## src/rtl/rns_digit_count_sched.sv

```systemverilog
// rns_digit_count_sched: one shared two-stage residue increment pipeline,
// time-shared round-robin among NUM_CH single-digit modular counters.
// A channel sitting in stage 1 is masked from arbitration, so a channel
// is never re-granted before its previous increment has been written back.
module rns_digit_count_sched #(
    parameter int DATA_WIDTH = 18,
    parameter int MODULUS    = 177147,
    parameter int NUM_CH     = 4,
    parameter int CH_W       = $clog2(NUM_CH)
) (
    input  logic                  clk,
    input  logic                  rst_n,
    input  logic [NUM_CH-1:0]     inc_req,
    output logic [NUM_CH-1:0]     inc_gnt,
    input  logic [NUM_CH-1:0]     clr,
    input  logic [CH_W-1:0]       rd_sel,
    output logic [DATA_WIDTH-1:0] rd_data,
    output logic [NUM_CH-1:0]     wrap_pulse,
    output logic                  busy
);

    localparam logic [DATA_WIDTH:0] MOD_VAL = (DATA_WIDTH + 1)'(MODULUS);
    localparam logic [DATA_WIDTH:0] ONE     = (DATA_WIDTH + 1)'(1);
    localparam logic [CH_W-1:0]     LAST_CH = CH_W'(NUM_CH - 1);

    logic [DATA_WIDTH-1:0] count [NUM_CH];
    logic [CH_W-1:0]       ptr;
    logic                  s1_valid;
    logic [CH_W-1:0]       s1_tag;
    logic [DATA_WIDTH:0]   s1_sum;

    logic [NUM_CH-1:0]     s1_mask;
    logic [NUM_CH-1:0]     eligible;
    logic                  gnt_found;
    logic [CH_W-1:0]       gnt_idx;
    logic [CH_W-1:0]       cand;
    logic                  wb_wrap;

    // Eligible channels: requesting, not being cleared, not already in flight.
    always_comb begin
        s1_mask  = s1_valid ? (NUM_CH'(1) << s1_tag) : '0;
        eligible = inc_req & ~clr & ~s1_mask;
    end

    // Round-robin search over eligible channels starting at the pointer.
    always_comb begin
        gnt_found = 1'b0;
        gnt_idx   = '0;
        cand      = '0;
        for (int k = 0; k < NUM_CH; k++) begin
            cand = CH_W'((int'(ptr) + k) % NUM_CH);
            if (!gnt_found && eligible[cand]) begin
                gnt_found = 1'b1;
                gnt_idx   = cand;
            end
        end
    end

    // Grant is one-hot and forced low while reset is asserted.
    always_comb begin
        inc_gnt = '0;
        if (rst_n && gnt_found) begin
            inc_gnt = NUM_CH'(1) << gnt_idx;
        end
    end

    // Stage 1 captures the widened sum and the channel tag; pointer advances past the winner.
    always_ff @(posedge clk or negedge rst_n) begin
        if (!rst_n) begin
            s1_valid <= 1'b0;
            s1_tag   <= '0;
            s1_sum   <= '0;
            ptr      <= '0;
        end else begin
            s1_valid <= gnt_found;
            if (gnt_found) begin
                s1_tag <= gnt_idx;
                s1_sum <= {1'b0, count[gnt_idx]} + ONE;
                ptr    <= (gnt_idx == LAST_CH) ? '0 : gnt_idx + 1'b1;
            end
        end
    end

    // Counts never exceed MODULUS-1, so the sum can only reach MODULUS exactly.
    assign wb_wrap = (s1_sum == MOD_VAL);

    // Writeback folds the wrap to zero; a clear on the same channel wins and kills the writeback.
    always_ff @(posedge clk or negedge rst_n) begin
        if (!rst_n) begin
            for (int i = 0; i < NUM_CH; i++) begin
                count[i] <= '0;
            end
            wrap_pulse <= '0;
        end else begin
            wrap_pulse <= '0;
            if (s1_valid && !clr[s1_tag]) begin
                count[s1_tag]      <= wb_wrap ? '0 : s1_sum[DATA_WIDTH-1:0];
                wrap_pulse[s1_tag] <= wb_wrap;
            end
            for (int i = 0; i < NUM_CH; i++) begin
                if (clr[i]) begin
                    count[i] <= '0;
                end
            end
        end
    end

    // Readback shows committed counts only; out-of-range selects read zero.
    always_comb begin
        rd_data = '0;
        if (int'(rd_sel) < NUM_CH) begin
            rd_data = count[rd_sel];
        end
    end

    assign busy = s1_valid;

endmodule

```

## config.mk

```make
export PLATFORM = ihp-sg13g2
export DESIGN_NAME = rns_digit_count_sched
export DESIGN_NICKNAME = d
export VERILOG_FILES = /design/src/rtl/rns_digit_count_sched.sv
export SDC_FILE = /design/constraint.sdc
export NUM_CORES = 1
export LEC_CHECK = 0
export BUFFER_PORTS_ARGS = -buffer_cell sg13g2_buf_2
export CORE_ASPECT_RATIO = 0.6
export CORE_MARGIN = 20
export CORE_UTILIZATION = 60
export DETAILED_ROUTE_END_ITERATION = 8
export GPL_TIMING_DRIVEN = 0
export PLACE_DENSITY = 0.82
export SETUP_SLACK_MARGIN = 0.2
export SLEW_MARGIN = 20
export SYNTH_ARGS = -nofsm -noshare
export SYNTH_HDL_FRONTEND = slang
export SYNTH_SLANG_ARGS = --single-unit
```

## constraint.sdc

```tcl
create_clock -name clk -period 2.7 [get_ports clk]
set_input_delay 0.675 -clock clk [delete_from_list [all_inputs] [get_ports clk]]
set_output_delay 0.675 -clock clk [all_outputs]
set_load 0.01 [all_outputs]
```

; ---- Word-level counts from Yosys, hierarchy flattened
; Cells that the tools add are included.
[op_classes]
addsub = 5
order_cmp = 10
eq_ne = 2
n_shift = 2
n_mux = 39
bitwise_logic = 8
reduce_logical = 15
[ops]
columns = op, n
row1 = $mux 18, 10
row2 = $bmux 18 s2, 2
row3 = $bwmux 72, 1
row4 = $mux 72, 1
row5 = $demux 18 s2, 1
row6 = $add 18x1->19 const B, 1
row7 = $eq 19x18->1 const B, 1
row8 = $lt 2x3->1 const B, 5
row9 = $and 4x4->4, 3
row10 = $mux 4, 3
row11 = $bmux 1 s2, 5
row12 = $mux 1, 10
row13 = $mux 2, 5
row14 = $ge 3x3->1 const B, 3
row15 = $not 2->3, 3
row16 = $not 4->4, 2
row17 = $reduce_bool 2->1, 4
row18 = $shl 1x2->4 const A, 2
row19 = $logic_and 1x1->1, 7
row20 = $add 2x1->2 const B, 2
row21 = $add 2x2->2 const B, 2
row22 = $logic_not 1->1, 4
row23 = $lt 3x1->1 const B, 1
row24 = $demux 1 s2, 1
row25 = other kinds (2), 2
[totals]
register_bits = 100
inputBits = 12
out_inout_bits = 27
word_cells = 90

; ---- Depth between registers and ports, before layout
; Gate-level depths: netlist (run 1).
[logic_depth]
ltp_word = 21
mapped_depth = 14

; ---- Worst setup path before layout (run 1)
; No wires, ideal clock.
[synth_timing]
path_type = input -> output
start = input port rd_sel[0]
end = output port rd_data[10]
t_arrival_ns = 1.697
t_required_ns = 2.025
path_slack_ns = 0.328
path_stages = 3
cell_sequence = buf_1 -> buf_1 -> mux4_1
[synth_via]
elab_chain_len = 4
[synth_lines]
columns = element, line_no
row1 = start: declaration, 16  ; input logic [CH_W-1:0] rd_sel,
row2 = $not 2->3 (not written as such), 112  ; rd_data = count[rd_sel];
row3 = $bmux 18 s2, 112
row4 = $mux 18 (not written as such) (2 in a row), 112
row5 = end: declaration, 17  ; output logic [DATA_WIDTH-1:0] rd_data,
; No other way between the ends. The select of a mux whose other input is x is not followed.

; ---- Final worst setup path (run 1)
[layout_timing]
start = input port clr[0]
end = register s1_sum[15]
[layout_via]
elab_chain_len = 20
word_cells_on_any_way = 30
classes_between = add/sub: 1 / mux: 19 / bitwise: 4 / reduce/logical: 6
[layout_lines]
columns = element, line_no
row1 = start: declaration, 15  ; input logic [NUM_CH-1:0] clr,
row2 = $not 4->4 *, 42  ; eligible = inc_req & ~clr & ~s1_mask;
row3 = $and 4x4->4 * (2 in a row), 42
row4 = $bmux 1 s2, 52  ; if (!gnt_found && eligible[cand]) begin
row5 = $mux 1 (not written as such), 52
row6 = $mux 1, 52
row7 = $logic_not 1->1, 52
row8 = $logic_and 1x1->1, 52
row9 = $mux 1, 52
row10 = (+2 left out), n/a
row11 = $mux 1, 52
row12 = $logic_not 1->1, 52
row13 = $logic_and 1x1->1, 52
row14 = $mux 2, 52
row15 = $not 2->3 (not written as such), 78  ; s1_sum <= {1'b0, count[gnt_idx]} + ONE;
row16 = $bmux 18 s2, 78
row17 = $mux 18 (not written as such) (2 in a row), 78
row18 = $add 18x1->19, 78
row19 = end signal: assignment, 78
row20 = end: declaration, 30  ; logic [DATA_WIDTH:0] s1_sum;
; Every way passes the cells marked *; elsewhere a longest branch is shown, timed or not. The select of a mux whose other input is x is not followed.
; A chain may end at the register's enable or synchronous reset.

==> results of run 1 <==
-- worst max-delay path, cell delays in order --
cell,delay [ns]
sg13g2_buf_16,0.05
sg13g2_nand2b_1,0.08
sg13g2_a21oi_2,0.06
sg13g2_buf_2,0.11
sg13g2_buf_1,0.07
sg13g2_a221oi_1,0.16
sg13g2_and3_1,0.19
sg13g2_buf_8,0.09
sg13g2_buf_2,0.14
sg13g2_mux4_1,0.23
sg13g2_nand4_1,0.15
sg13g2_buf_2,0.15
sg13g2_buf_2,0.11
sg13g2_buf_4,0.12
sg13g2_nor4_2,0.16
sg13g2_xnor2_1,0.14
sg13g2_o21ai_1,0.11
-- path summary, 6_finish.rpt --
kind | slack (ns) | to | cells past startpoint
setup / recovery | 0.05 | s1_sum[15]$_DFFE_PN0P_ | 17
hold / removal | 0.29 | s1_sum[16]$_DFFE_PN0P_ | 2
setup reg to reg | 0.09 | s1_sum[15]$_DFFE_PN0P_ | 16
hold reg to reg | 0.29 | s1_sum[16]$_DFFE_PN0P_ | 2
max in group asynchronous | 1.32 | count[0]$_DFFE_PN0P_ | 5
min in group asynchronous | 0.97 | busy$_DFF_PN0_ | 3
-- area by class of cell --
cell class,instances,area (um^2)
sequential,100,4900
multi-input combinational,330,4470
fill,504,3450
timing repair buffer,131,1300
clock buffer,17,749
buffer,44,474
inverter,16,107
clock inverter,12,65.3
-- flip-flops by register name, summed over array words and instances, names as in the netlist --
| register | count |
|---|---|
| busy | 1 |
| count | 72 |
| ptr | 2 |
| s1_sum | 19 |
| s1_tag | 2 |
| wrap_pulse | 4 |
-- synthesized netlist by cell type, types with 3 or more instances --
| master | instances | area (um^2) |
|---|---|---|
| sg13g2_mux4_1 | 36 | 1370 |
| sg13g2_buf_1 | 37 | 269 |
| sg13g2_nand3_1 | 28 | 254 |
| sg13g2_nand2b_1 | 3 | 27.2 |
| sg13g2_dfrbpq_1 | 100 | 4900 |
| sg13g2_nand3b_1 | 57 | 724 |
| sg13g2_nor4_1 | 6 | 65.3 |
| sg13g2_nand4_1 | 12 | 131 |
| sg13g2_o21ai_1 | 92 | 835 |
| sg13g2_xnor2_1 | 12 | 174 |
| sg13g2_or2_1 | 3 | 27.2 |
| sg13g2_nor2_1 | 9 | 65.3 |
| sg13g2_nor2b_1 | 5 | 45.4 |
| sg13g2_inv_1 | 16 | 87.1 |
| sg13g2_nand2_1 | 39 | 283 |
| sg13g2_buf_2 | 3 | 27.2 |
| sg13g2_xor2_1 | 5 | 72.6 |
| sg13g2_nor3_1 | 7 | 63.5 |
-- metrics by stage --
stage          instance area, um^2  setup WS [ns]
2_1_floorplan                 9760          0.328
3_3_place_gp                 10100         -0.272
3_5_place_dp                 10500         -0.679
4_1_cts                      11800          0.164
5_1_grt                      12100         0.0409
6_report                     12100         0.0483
-- cell families (layout without fill, tap and decap cells) --
group           Yosys count  in the layout  share of synthesized area, %
mux                      37             37                          14.2
flops                   100            100                          50.2
compound gates          100            100                          9.53
simple gates            176            176                          18.3
xor+xnor                 17             17                          2.53
buf+inv                  60            220                          5.24
-- metal layers --
layer	routed length, um	vias up	GRT usage, %	part of all wire [%]
Metal1	-	2226	-	-
Metal2	11600	2488	26.5	42
Metal3	12800	431	21.7	46
Metal4	2550	51	0.827	9.2
Metal5	852	-	0.611	3.1
-- power by group through the flow --
stage          sequential [mW]  combinational [mW]  clock, mW
3_5_place_dp              2.16               0.819          0
2_1_floorplan             2.14               0.536          0
3_3_place_gp              2.16               0.708          0
5_1_grt                   2.15                1.04       1.41
4_1_cts                   2.15               0.936       1.36
6_report                  2.15                1.02       1.36
-- what timing repair did --
item | in CTS | in global routing
setup buffers | 21 | 15
endpoints found under the setup margin | 24 | 23
endpoints found under the hold margin | 0 | 0
resized for setup | 41 | 22
hold buffers | 0 | 0
pin swaps | 9 | 18
==> Flow_metrics.wiki, run 1 <==
{| class="wikitable"
! Metric !! Value
|-
| Result of the run || finished, violations left
|-
| Violations in the final reports || max-fanout violations
|-
| Count of warnings emitted by yosys || 1
|-
| Worst Path Required || 2.86 ns
|-
| Post-Place Cells || 585
|-
| Hold crit path type || reg2reg
|-
| Core area || about 0.016 mm^2
|-
| Reported max-cap violation count || 0
|-
| Die W || around 200 um
|-
| Area of the mapped netlist || 0.00976 mm^2
|-
| Internal || about 3.5 mW
|-
| Top library cells by usage in the layout, fill and taps aside || sg13g2_buf_1, sg13g2_dfrbpq_1, sg13g2_o21ai_1
|-
| Inserted Clock Buffers || 17
|-
| Fraction of final layout cells sized beyond drive strength 1 || 16.3%
|-
| Via count of the first global-routing pass || 4,899
|-
| DRT Wirelength || 27.7 mm
|-
| Fmax || 377 MHz
|-
| Number of different library cells in the post-synthesis netlist || 31
|-
| GP Congestion || 0.480
|-
| Hold Crit Start || s1_sum[16]$_DFFE_PN0P_
|-
| Setup repair after global routing missed its margin || yes
|-
| Flip-flop and latch count after synthesis || 100
|-
| Critical path start-end classification || in2reg
|-
| Port Buf Inserts || 36
|-
| Data arrival, critical path || 2.81 ns
|-
| ANT cells || 0
|-
| Die Footprint || 0.0284 mm^2
|-
| Final routed DRC violation total || 0
|-
| Clk network pwr share || 30.0%
|-
| Type of origin of the critical path || primary input
|-
| Initial Utilization || between 60% and 70%
|-
| Die height || 139 um
|-
| Max Root-Sink Buffers || 2
|-
| HPWL after DPL || 19.1 mm
|-
| Power density of the placed cells || 376 mW/mm^2
|-
| Cell leakage power || 328 nW
|-
| Skew-Pair Late Insertion Delay || about 0.30 ns
|-
| Tmin final || around 2.7 ns
|-
| Number of max-fanout violations in the final report || 1
|-
| CP endpoint kind || register
|-
| Total global-route track usage || 12.3%
|-
| Total Neg Setup Slack || 0 ns
|-
| Final nets || 652
|-
| Maximum fanout count along the critical path || 8
|-
| Drt wl/cell || 42.7 um
|-
| Number of placed I/O pins || 39
|-
| CP Launch Point || clr[0]
|-
| Global route total overflow || 0
|-
| Core utilization of the finished layout || 77.8%
|-
| Final period utilization || ~100%
|-
| Post-DRT Antenna Nets || 0
|-
| Worst-margin pin slew || 0.320 ns
|-
| First-pass DRT Iterations || 4
|-
| Initial antenna violation count || 0
|-
| TritonCTS clock tree || done
|-
| Detailed router's first-iteration violation count || 531
|-
| Num Clock Sinks || 100
|-
| Number of tap cells added at floorplan || 0
|-
| Critical register-to-register path startpoint || busy$_DFF_PN0_
|-
| Fin. Hold Viols || 0
|-
| Area grow syn2layout || 23.5%
|-
| Most common library cell in the layout ignoring fill and taps || sg13g2_buf_1
|-
| Syn avg cell area || between 15 and 20 um^2
|-
| Proportion of power drawn by combinational gates || between 20% and 30%
|-
| Post-synth net total || around 500
|-
| Detailed-route via count || 5,196
|-
| Clock transition at the registers of the reported paths || 0.03 ns
|-
| Cell Rows || 25
|-
| Proportion of total power due to net switching || 22.9%
|-
| Final cell count without fillers || 650
|-
| Part of the Yosys area used for sequential elements || 50.2%
|-
| Peak ir drop on the vdd network || 5440 uV
|-
| Net switching power || 1.04 mW
|-
| Largest net degree at the start of global routing || 17
|-
| Relative slew slack || 87.2%
|-
| Commonest register cell after synthesis || sg13g2_dfrbpq_1
|-
| Vias per Instance || 7.99
|-
| Global-route wire length before repair || around 39 mm
|-
| Instance count of the mapped netlist || 490
|-
| Worst Hold Slack || 0.287 ns
|-
| Fraction of power consumed by sequential logic || 47.5%
|-
| Maximum clock skew at final layout || 0.00322 ns
|-
| CTS HTree Levels || 4
|-
| Total count of max-transition violations in the final report || 0
|-
| Clock tree root buffer cell || sg13g2_buf_8
|-
| # setup viols final || 0
|-
| Power Total || 4.53 mW
|}
Power figures use the tool's default switching activity.
==> run 2: changes to the inputs <==
- CORE_UTILIZATION: 60 -> 61
- CTS_BUF_LIST: unset -> sg13g2_buf_8
- PLACE_DENSITY: 0.82 -> 0.83
==> Flow_metrics.wiki, run 2 (same netlist as run 1, synthesis figures left out) <==
{| class="wikitable"
! Metric !! Value
|-
| Detailed-route via count || 5,129 (-1.3%)
|-
| Inserted Clock Buffers || 17 (unchanged)
|-
| Number of max-fanout violations in the final report || 1 (unchanged)
|-
| Clock tree root buffer cell || sg13g2_buf_8
|-
| Clk network pwr share || 21.6% (-8.4 points)
|-
| Number of tap cells added at floorplan || 0 (unchanged)
|-
| Internal || 3.06 mW (-12%)
|-
| Buffers & Inverters on Critical Path || 6 (-2)
|-
| Total count of max-transition violations in the final report || 0 (unchanged)
|-
| Post-DRT Antenna Nets || 0 (unchanged)
|-
| Die height || 138 um (-0.59%)
|-
| Maximum clock skew at final layout || 0.00823 ns (+0.00500 ns)
|-
| Critical path's slowest cell || sg13g2_mux4_1
|-
| Final routed DRC violation total || 0 (unchanged)
|-
| Die W || 203 um (-0.66%)
|-
| Number of placed I/O pins || 39 (unchanged)
|-
| Slowest cell delay on critical path || 0.31 ns (+0.08 ns)
|-
| Final period utilization || 94.4% (-3.8 points)
|-
| Worst-margin pin slew || 0.296 ns (-0.0247 ns)
|-
| Tmin final || 2.55 ns (-0.102 ns)
|-
| Proportion of total power due to net switching || 23.8% (+0.95 points)
|-
| DRT Wirelength || 26.9 mm (-3.2%)
|-
| Final nets || 656 (+0.61%)
|-
| Critical path start-end classification || in2reg
|-
| Registers with the most flip-flops || count: 72 flops, s1_sum: 19 flops, wrap_pulse: 4 flops
|-
| Global route total overflow || 0 (unchanged)
|-
| CP Cell Sequence || buf_16 -> nor2b_2 -> a22oi_1 -> a221oi_1 -> and3_1 -> buf_8 -> buf_16 -> buf_8 -> mux4_1 -> nand3_1 -> buf_1 -> buf_1 -> nor2_1 -> xnor2_1 -> o21ai_1
|-
| Final cell count without fillers || 654 (+0.62%)
|-
| Data arrival, critical path || 2.65 ns (-0.16 ns)
|-
| Peak ir drop on the vdd network || 4410 uV (-19%)
|-
| Type of origin of the critical path || primary input
|-
| Post-Place Cells || 583 (-0.34%)
|-
| Area grow syn2layout || 20.1%
|-
| Reported max-cap violation count || 0 (unchanged)
|-
| Cell class contributing the biggest share of worst-path delay || buffers and inverters
|-
| Most common library cell in the layout ignoring fill and taps || sg13g2_buf_1
|-
| Initial antenna violation count || 0 (unchanged)
|-
| Initial Utilization || 63.5% (+0.56 points)
|-
| Detailed router's first-iteration violation count || 580 (+9.2%)
|-
| Hold crit path type || reg2reg
|-
| Relative slew slack || 88.2% (+0.99 points)
|-
| Placed Area || 0.0105 mm^2 (-0.14%)
|-
| CP endpoint kind || register
|-
| Result of the run || finished, violations left
|-
| Max Root-Sink Buffers || 2 (unchanged)
|-
| Top library cells by usage in the layout, fill and taps aside || sg13g2_buf_1, sg13g2_dfrbpq_1, sg13g2_o21ai_1
|-
| Post-route standard cell area excluding fillers || 0.0117 mm^2 (-2.8%)
|-
| GP Congestion || 0.487 (+1.5%)
|-
| Drt wl/cell || 41.1 um (-3.8%)
|-
| Via count of the first global-routing pass || 4,729 (-3.5%)
|-
| # setup viols final || 0 (unchanged)
|-
| ANT cells || 0 (unchanged)
|-
| Cell leakage power || 322 nW (-1.9%)
|-
| Setup repair after global routing missed its margin || yes
|-
| Vias per Instance || 7.84 (-1.9%)
|-
| Core area || 0.0154 mm^2 (-0.88%)
|-
| Register ranked first by flip-flop count || count
|-
| Fraction of final layout cells sized beyond drive strength 1 || 15.0% (-1.3 points)
|-
| Skew-Pair Late Insertion Delay || 0.24 ns (-0.06 ns)
|-
| TritonCTS clock tree || done
|-
| Maximum fanout count along the critical path || 8 (unchanged)
|-
| Fraction of power consumed by sequential logic || 53.3% (+5.8 points)
|-
| Power density of the placed cells || 343 mW/mm^2 (-8.7%)
|-
| Number of buffers inserted by hold repair at cts || 0 (unchanged)
|-
| First-pass DRT Iterations || 4 (unchanged)
|-
| Fmax || 392 MHz (+4.0%)
|-
| Worst Path Required || 2.80 ns (-0.06 ns)
|-
| HPWL after DPL || 19.2 mm (+0.45%)
|-
| Die Footprint || 0.0281 mm^2 (-1.2%)
|-
| Cell Rows || 25 (unchanged)
|-
| Max FFs per register || 72 (unchanged)
|-
| Proportion of power drawn by combinational gates || 25.1% (+2.6 points)
|-
| Global-route wire length before repair || 37.0 mm (-4.2%)
|-
| Fin. Hold Viols || 0 (unchanged)
|-
| Clock transition at the registers of the reported paths || 0.04 ns (about the same)
|-
| Largest net degree at the start of global routing || 17 (unchanged)
|-
| CTS HTree Levels || 4 (unchanged)
|-
| Net switching power || 0.957 mW (-7.5%)
|-
| Total global-route track usage || 11.8% (-0.46 points)
|-
| Port Buf Inserts || 36 (unchanged)
|-
| Num Clock Sinks || 100 (unchanged)
|-
| Violations in the final reports || max-fanout violations
|}
run 2: cell type report:
| cell class | instances | area, um^2 |
|---|---|---|
| inverters | 16 | 103 |
| plain buffers | 44 | 472 |
| flip-flops and latches | 100 | 4900 |
| clock buffers | 17 | 401 |
| repair buffers | 135 | 1330 |
| fillers | 560 | 3650 |
| clock inverters | 12 | 65.3 |
| multi-input cells | 330 | 4460 |
run 2: power by group through the flow:
stage	registers (mW)	clock network, mW	logic, mW
global route	2.15	0.912	1.03
detailed placement	2.16	0	0.816
CTS	2.14	0.862	0.904
finish	2.14	0.870	1.01
global placement	2.16	0	0.709
floorplan	2.14	0	0.536
run 2: per-layer routing:
layer	vias up	track usage (%)	wire length [um]
Metal4	56	0.582	2480
Metal2	2410	26.0	11300
Metal3	425	21.2	12600
Metal1	2238	-	-
Metal5	-	0.0858	483
run 2: worst paths after layout:
| check | depth (start not counted) | slack, ns | end | from |
|---|---|---|---|---|
| max | 15 | 0.15 | s1_sum[7]$_DFFE_PN0P_ | inc_req[1] |
| min | 2 | 0.29 | s1_sum[2]$_DFFE_PN0P_ | s1_sum[2]$_DFFE_PN0P_ |
| max reg2reg | 14 | 0.23 | s1_sum[7]$_DFFE_PN0P_ | busy$_DFF_PN0_ |
| min reg2reg | 2 | 0.29 | s1_sum[2]$_DFFE_PN0P_ | s1_sum[2]$_DFFE_PN0P_ |
| max in group asynchronous | 5 | 1.08 | count[36]$_DFFE_PN0P_ | rst_n |
| min in group asynchronous | 3 | 0.98 | s1_sum[14]$_DFFE_PN0P_ | rst_n |
run 2: what timing repair did:
action                                  4_1_cts  5_1_grt
resized for setup                            36       21
pin swaps                                     6       11
setup buffers                                17       25
cloned                                        0        0
endpoints found under the setup margin       26       24
run 2: per-stage QoR:
step / power [mW] / worst slack [ns] / utilization, % / hold WS, ns / setup TNS (ns)
after floorplan: 2.68 / 0.328 / - / 0.262 / 0
after global placement: 2.87 / -0.258 / 65.6 / 0.271 / -1.11
after detailed placement: 2.98 / -0.616 / 68.3 / 0.277 / -9.62
after CTS: 3.91 / 0.187 / 73.6 / 0.287 / 0
after global routing: 4.09 / 0.0906 / 76.3 / 0.304 / 0
final: 4.02 / 0.151 / 76.3 / 0.289 / 0
run 2: worst register-to-register path: stages (launching register included):
cell             delay, ns
sg13g2_dfrbpq_1       0.24
sg13g2_nor2b_1        0.20
sg13g2_a21oi_2        0.13
sg13g2_a221oi_1       0.22
sg13g2_and3_1         0.20
sg13g2_buf_8          0.10
sg13g2_buf_16         0.07
sg13g2_buf_8          0.10
sg13g2_mux4_1         0.31
sg13g2_nand3_1        0.06
sg13g2_buf_1          0.10
sg13g2_buf_1          0.23
sg13g2_nor2_1         0.10
sg13g2_xnor2_1        0.14
sg13g2_o21ai_1        0.12
==> run 3: changes to the inputs <==
- PLACE_DENSITY: 0.83 -> unset
- PLACE_DENSITY_LB_ADDON: unset -> 0.15
==> Flow_metrics.wiki, run 3 (same netlist as run 1, synthesis figures left out) <==
{| class="wikitable"
! Metric !! Value
|-
| Largest net degree at the start of global routing || 17 (unchanged)
|-
| Fmax || 396 MHz (+1.0%)
|-
| Registers with the most flip-flops || count: 72 flops, s1_sum: 19 flops, wrap_pulse: 4 flops
|-
| Drt wl/cell || 38.6 um (-6.0%)
|-
| Critical path start-end classification || in2reg
|-
| Post-DRT Antenna Nets || 0 (unchanged)
|-
| Cell leakage power || 320 nW (-0.70%)
|-
| Metal2 track demand over resource || 23.9% (-2.0 points)
|-
| # setup viols final || 0 (unchanged)
|-
| Final period utilization || 93.4% (-0.97 points)
|-
| GP Congestion || 0.471 (-3.3%)
|-
| Via count of the first global-routing pass || 4,765 (+0.76%)
|-
| Placed Area || 0.0105 mm^2 (about the same)
|-
| Reported max-cap violation count || 0 (unchanged)
|-
| Die height || 138 um (unchanged)
|-
| Die W || 203 um (unchanged)
|-
| Critical path's slowest cell || sg13g2_mux4_1
|-
| Metal4 Track Usage GR || 0.346% (-0.24 points)
|-
| Setup repair after global routing missed its margin || yes
|-
| Detailed-route via count || 4,759 (-7.2%)
|-
| Cell Rows || 25 (unchanged)
|-
| Final nets || 650 (-0.91%)
|-
| Capture endpoint of the worst hold path || s1_sum[16]$_DFFE_PN0P_
|-
| CTS HTree Levels || 4 (unchanged)
|-
| Slowest cell delay on critical path || 0.23 ns (-0.08 ns)
|-
| Fin. Hold Viols || 0 (unchanged)
|-
| Critical register-to-register path startpoint || busy$_DFF_PN0_
|-
| Length in cells of the worst reg-to-reg path || 15 (+1)
|-
| Number of tap cells added at floorplan || 0 (unchanged)
|-
| Tmin final || 2.52 ns (-0.0263 ns)
|-
| Hold Crit Start || s1_sum[16]$_DFFE_PN0P_
|-
| Post-Place Cells || 584 (+0.17%)
|-
| Data arrival, critical path || 2.63 ns (-0.02 ns)
|-
| Total Neg Setup Slack || 0 ns (unchanged)
|-
| Number of filler cells placed in the layout || 604 (+7.9%)
|-
| Worst Path Required || 2.81 ns (about the same)
|-
| Skew-Pair Late Insertion Delay || 0.24 ns (about the same)
|-
| Die Footprint || 0.0281 mm^2 (unchanged)
|-
| Post-route standard cell area excluding fillers || 0.0116 mm^2 (-0.70%)
|-
| Maximum fanout count along the critical path || 8 (unchanged)
|-
| Violations in the final reports || max-fanout violations
|-
| Buffers & Inverters on Critical Path || 6 (unchanged)
|-
| Critical path's most frequent cell || sg13g2_buf_2
|-
| CP endpoint kind || register
|-
| Final cell count without fillers || 648 (-0.92%)
|-
| Gr busiest metal || Metal2
|-
| Worst-margin pin slew || 0.296 ns (+0.000394 ns)
|-
| Metal3 GRT Util || 21.9% (+0.73 points)
|-
| Worst flop-to-flop path endpoint || s1_sum[12]$_DFFE_PN0P_
|-
| Power density of the placed cells || 345 mW/mm^2 (+0.68%)
|-
| Peak ir drop on the vdd network || 3140 uV (-29%)
|-
| Result of the run || finished, violations left
|-
| ANT cells || 0 (unchanged)
|-
| Worst hold path depth || 2 (unchanged)
|-
| Initial antenna violation count || 0 (unchanged)
|-
| Maximum clock skew at final layout || 0.00649 ns (-0.00173 ns)
|-
| Initial Utilization || 63.5% (unchanged)
|-
| Number of max-fanout violations in the final report || 1 (unchanged)
|-
| Most common library cell in the layout ignoring fill and taps || sg13g2_buf_1
|-
| Max FFs per register || 72 (unchanged)
|-
| Clock transition at the registers of the reported paths || 0.03 ns (about the same)
|-
| Number of buffers inserted by hold repair at cts || 0 (unchanged)
|-
| Detailed router's first-iteration violation count || 314 (-46%)
|-
| Num Clock Sinks || 100 (unchanged)
|-
| Total count of max-transition violations in the final report || 0 (unchanged)
|-
| Area grow syn2layout || 19.3%
|-
| Register ranked first by flip-flop count || count
|-
| Clock tree root buffer cell || sg13g2_buf_8
|-
| Fraction of final layout cells sized beyond drive strength 1 || 15.0% (-0.016 points)
|-
| Number of placed I/O pins || 39 (unchanged)
|-
| Port Buf Inserts || 36 (unchanged)
|-
| Inserted Clock Buffers || 17 (unchanged)
|-
| Type of origin of the critical path || primary input
|-
| Power Total || 4.02 mW (about the same)
|-
| Worst Hold Slack || 0.285 ns (-0.00445 ns)
|-
| HPWL after DPL || 18.4 mm (-4.2%)
|-
| Hold crit path type || reg2reg
|-
| Final routed DRC violation total || 0 (unchanged)
|-
| Top library cells by usage in the layout, fill and taps aside || sg13g2_buf_1, sg13g2_dfrbpq_1, sg13g2_o21ai_1
|-
| Cell class contributing the biggest share of worst-path delay || buffers and inverters
|-
| Total global-route track usage || 11.5% (-0.32 points)
|-
| Core area || 0.0154 mm^2 (unchanged)
|-
| Global-route wire length before repair || 36.2 mm (-2.2%)
|-
| DRT Wirelength || 25.0 mm (-6.8%)
|-
| TritonCTS clock tree || done
|-
| Max Root-Sink Buffers || 2 (unchanged)
|-
| Flop2flop setup slack || 0.27 ns (+0.04 ns)
|-
| First-pass DRT Iterations || 4 (unchanged)
|-
| Global route total overflow || 0 (unchanged)
|-
| CP Cell Sequence || buf_8 -> nor2b_2 -> a22oi_1 -> a221oi_1 -> and3_1 -> buf_8 -> buf_2 -> mux4_1 -> nand4_1 -> buf_2 -> buf_2 -> buf_2 -> nor4_1 -> xnor2_1 -> o21ai_1
|-
| Relative slew slack || 88.2% (about the same)
|-
| Vias per Instance || 7.34 (-6.4%)
|}
[run 3: worst register-to-register path, delay by kind of cell, from the launching register on]
kind / cells / stage delay, ns
buffers and inverters: 6 / 0.71
flip-flops: 1 / 0.24
AND/OR/NAND/NOR: 4 / 0.66
AO/OA/AOI/OAI: 3 / 0.32
XOR/XNOR: 1 / 0.14
multiplexers: 1 / 0.23
[run 3: worst max-delay path by stage]
| stage | from | endpoint | slack, ns | depth (start not counted) |
|---|---|---|---|---|
| after floorplan | rd_sel[0] | rd_data[10] | 0.33 | 3 |
| after global placement | rst_n | inc_gnt[3] | -0.29 | 4 |
| after detailed placement | inc_req[1] | s1_sum[17]$_DFFE_PN0P_ | -0.89 | 15 |
| after CTS | clr[0] | inc_gnt[1] | 0.20 | 14 |
| after global routing | inc_req[1] | inc_gnt[1] | 0.12 | 13 |
| final | inc_req[1] | s1_sum[12]$_DFFE_PN0P_ | 0.18 | 15 |
[run 3: what timing repair did]
| action | 4_1_cts | 5_1_grt |
|---|---|---|
| setup endpoints to repair | 25 | 16 |
| resized for setup | 43 | 13 |
| pin swaps | 7 | 15 |
| setup buffers | 13 | 22 |
[run 3: where the power goes]
group / total [mW] / switching [mW] / internal (mW)
combinational: 1.01 / 0.507 / 0.506
sequential: 2.15 / 0.0511 / 2.09
clock: 0.861 / 0.388 / 0.473
[run 3: metrics by stage]
| step | utilization (%) | setup slack (ns) |
|---|---|---|
| detailed placement | 68.4 | -0.887 |
| CTS | 73.8 | 0.201 |
| finish | 75.7 | 0.177 |
| floorplan | - | 0.328 |
| global route | 75.7 | 0.122 |
| global placement | 65.6 | -0.287 |
[run 3: metal layers]
| metal | vias up | wire length [um] | part of all wire [%] |
|---|---|---|---|
| Metal5 | - | 132 | 0.53 |
| Metal4 | 15 | 1200 | 4.8 |
| Metal3 | 237 | 12900 | 51 |
| Metal2 | 2288 | 10800 | 43 |
| Metal1 | 2219 | - | - |
[run 3: final cells by class]
| class | count | area (um^2) | share of cell area, % |
|---|---|---|---|
| inverter | 16 | 107 | 0.919 |
| sequential | 100 | 4900 | 42.1 |
| multi-input combinational | 330 | 4440 | 38.2 |
| buffer | 44 | 474 | 4.07 |
| timing repair buffer | 129 | 1260 | 10.8 |
| clock buffer | 17 | 401 | 3.44 |
| clock inverter | 12 | 65.3 | 0.561 |
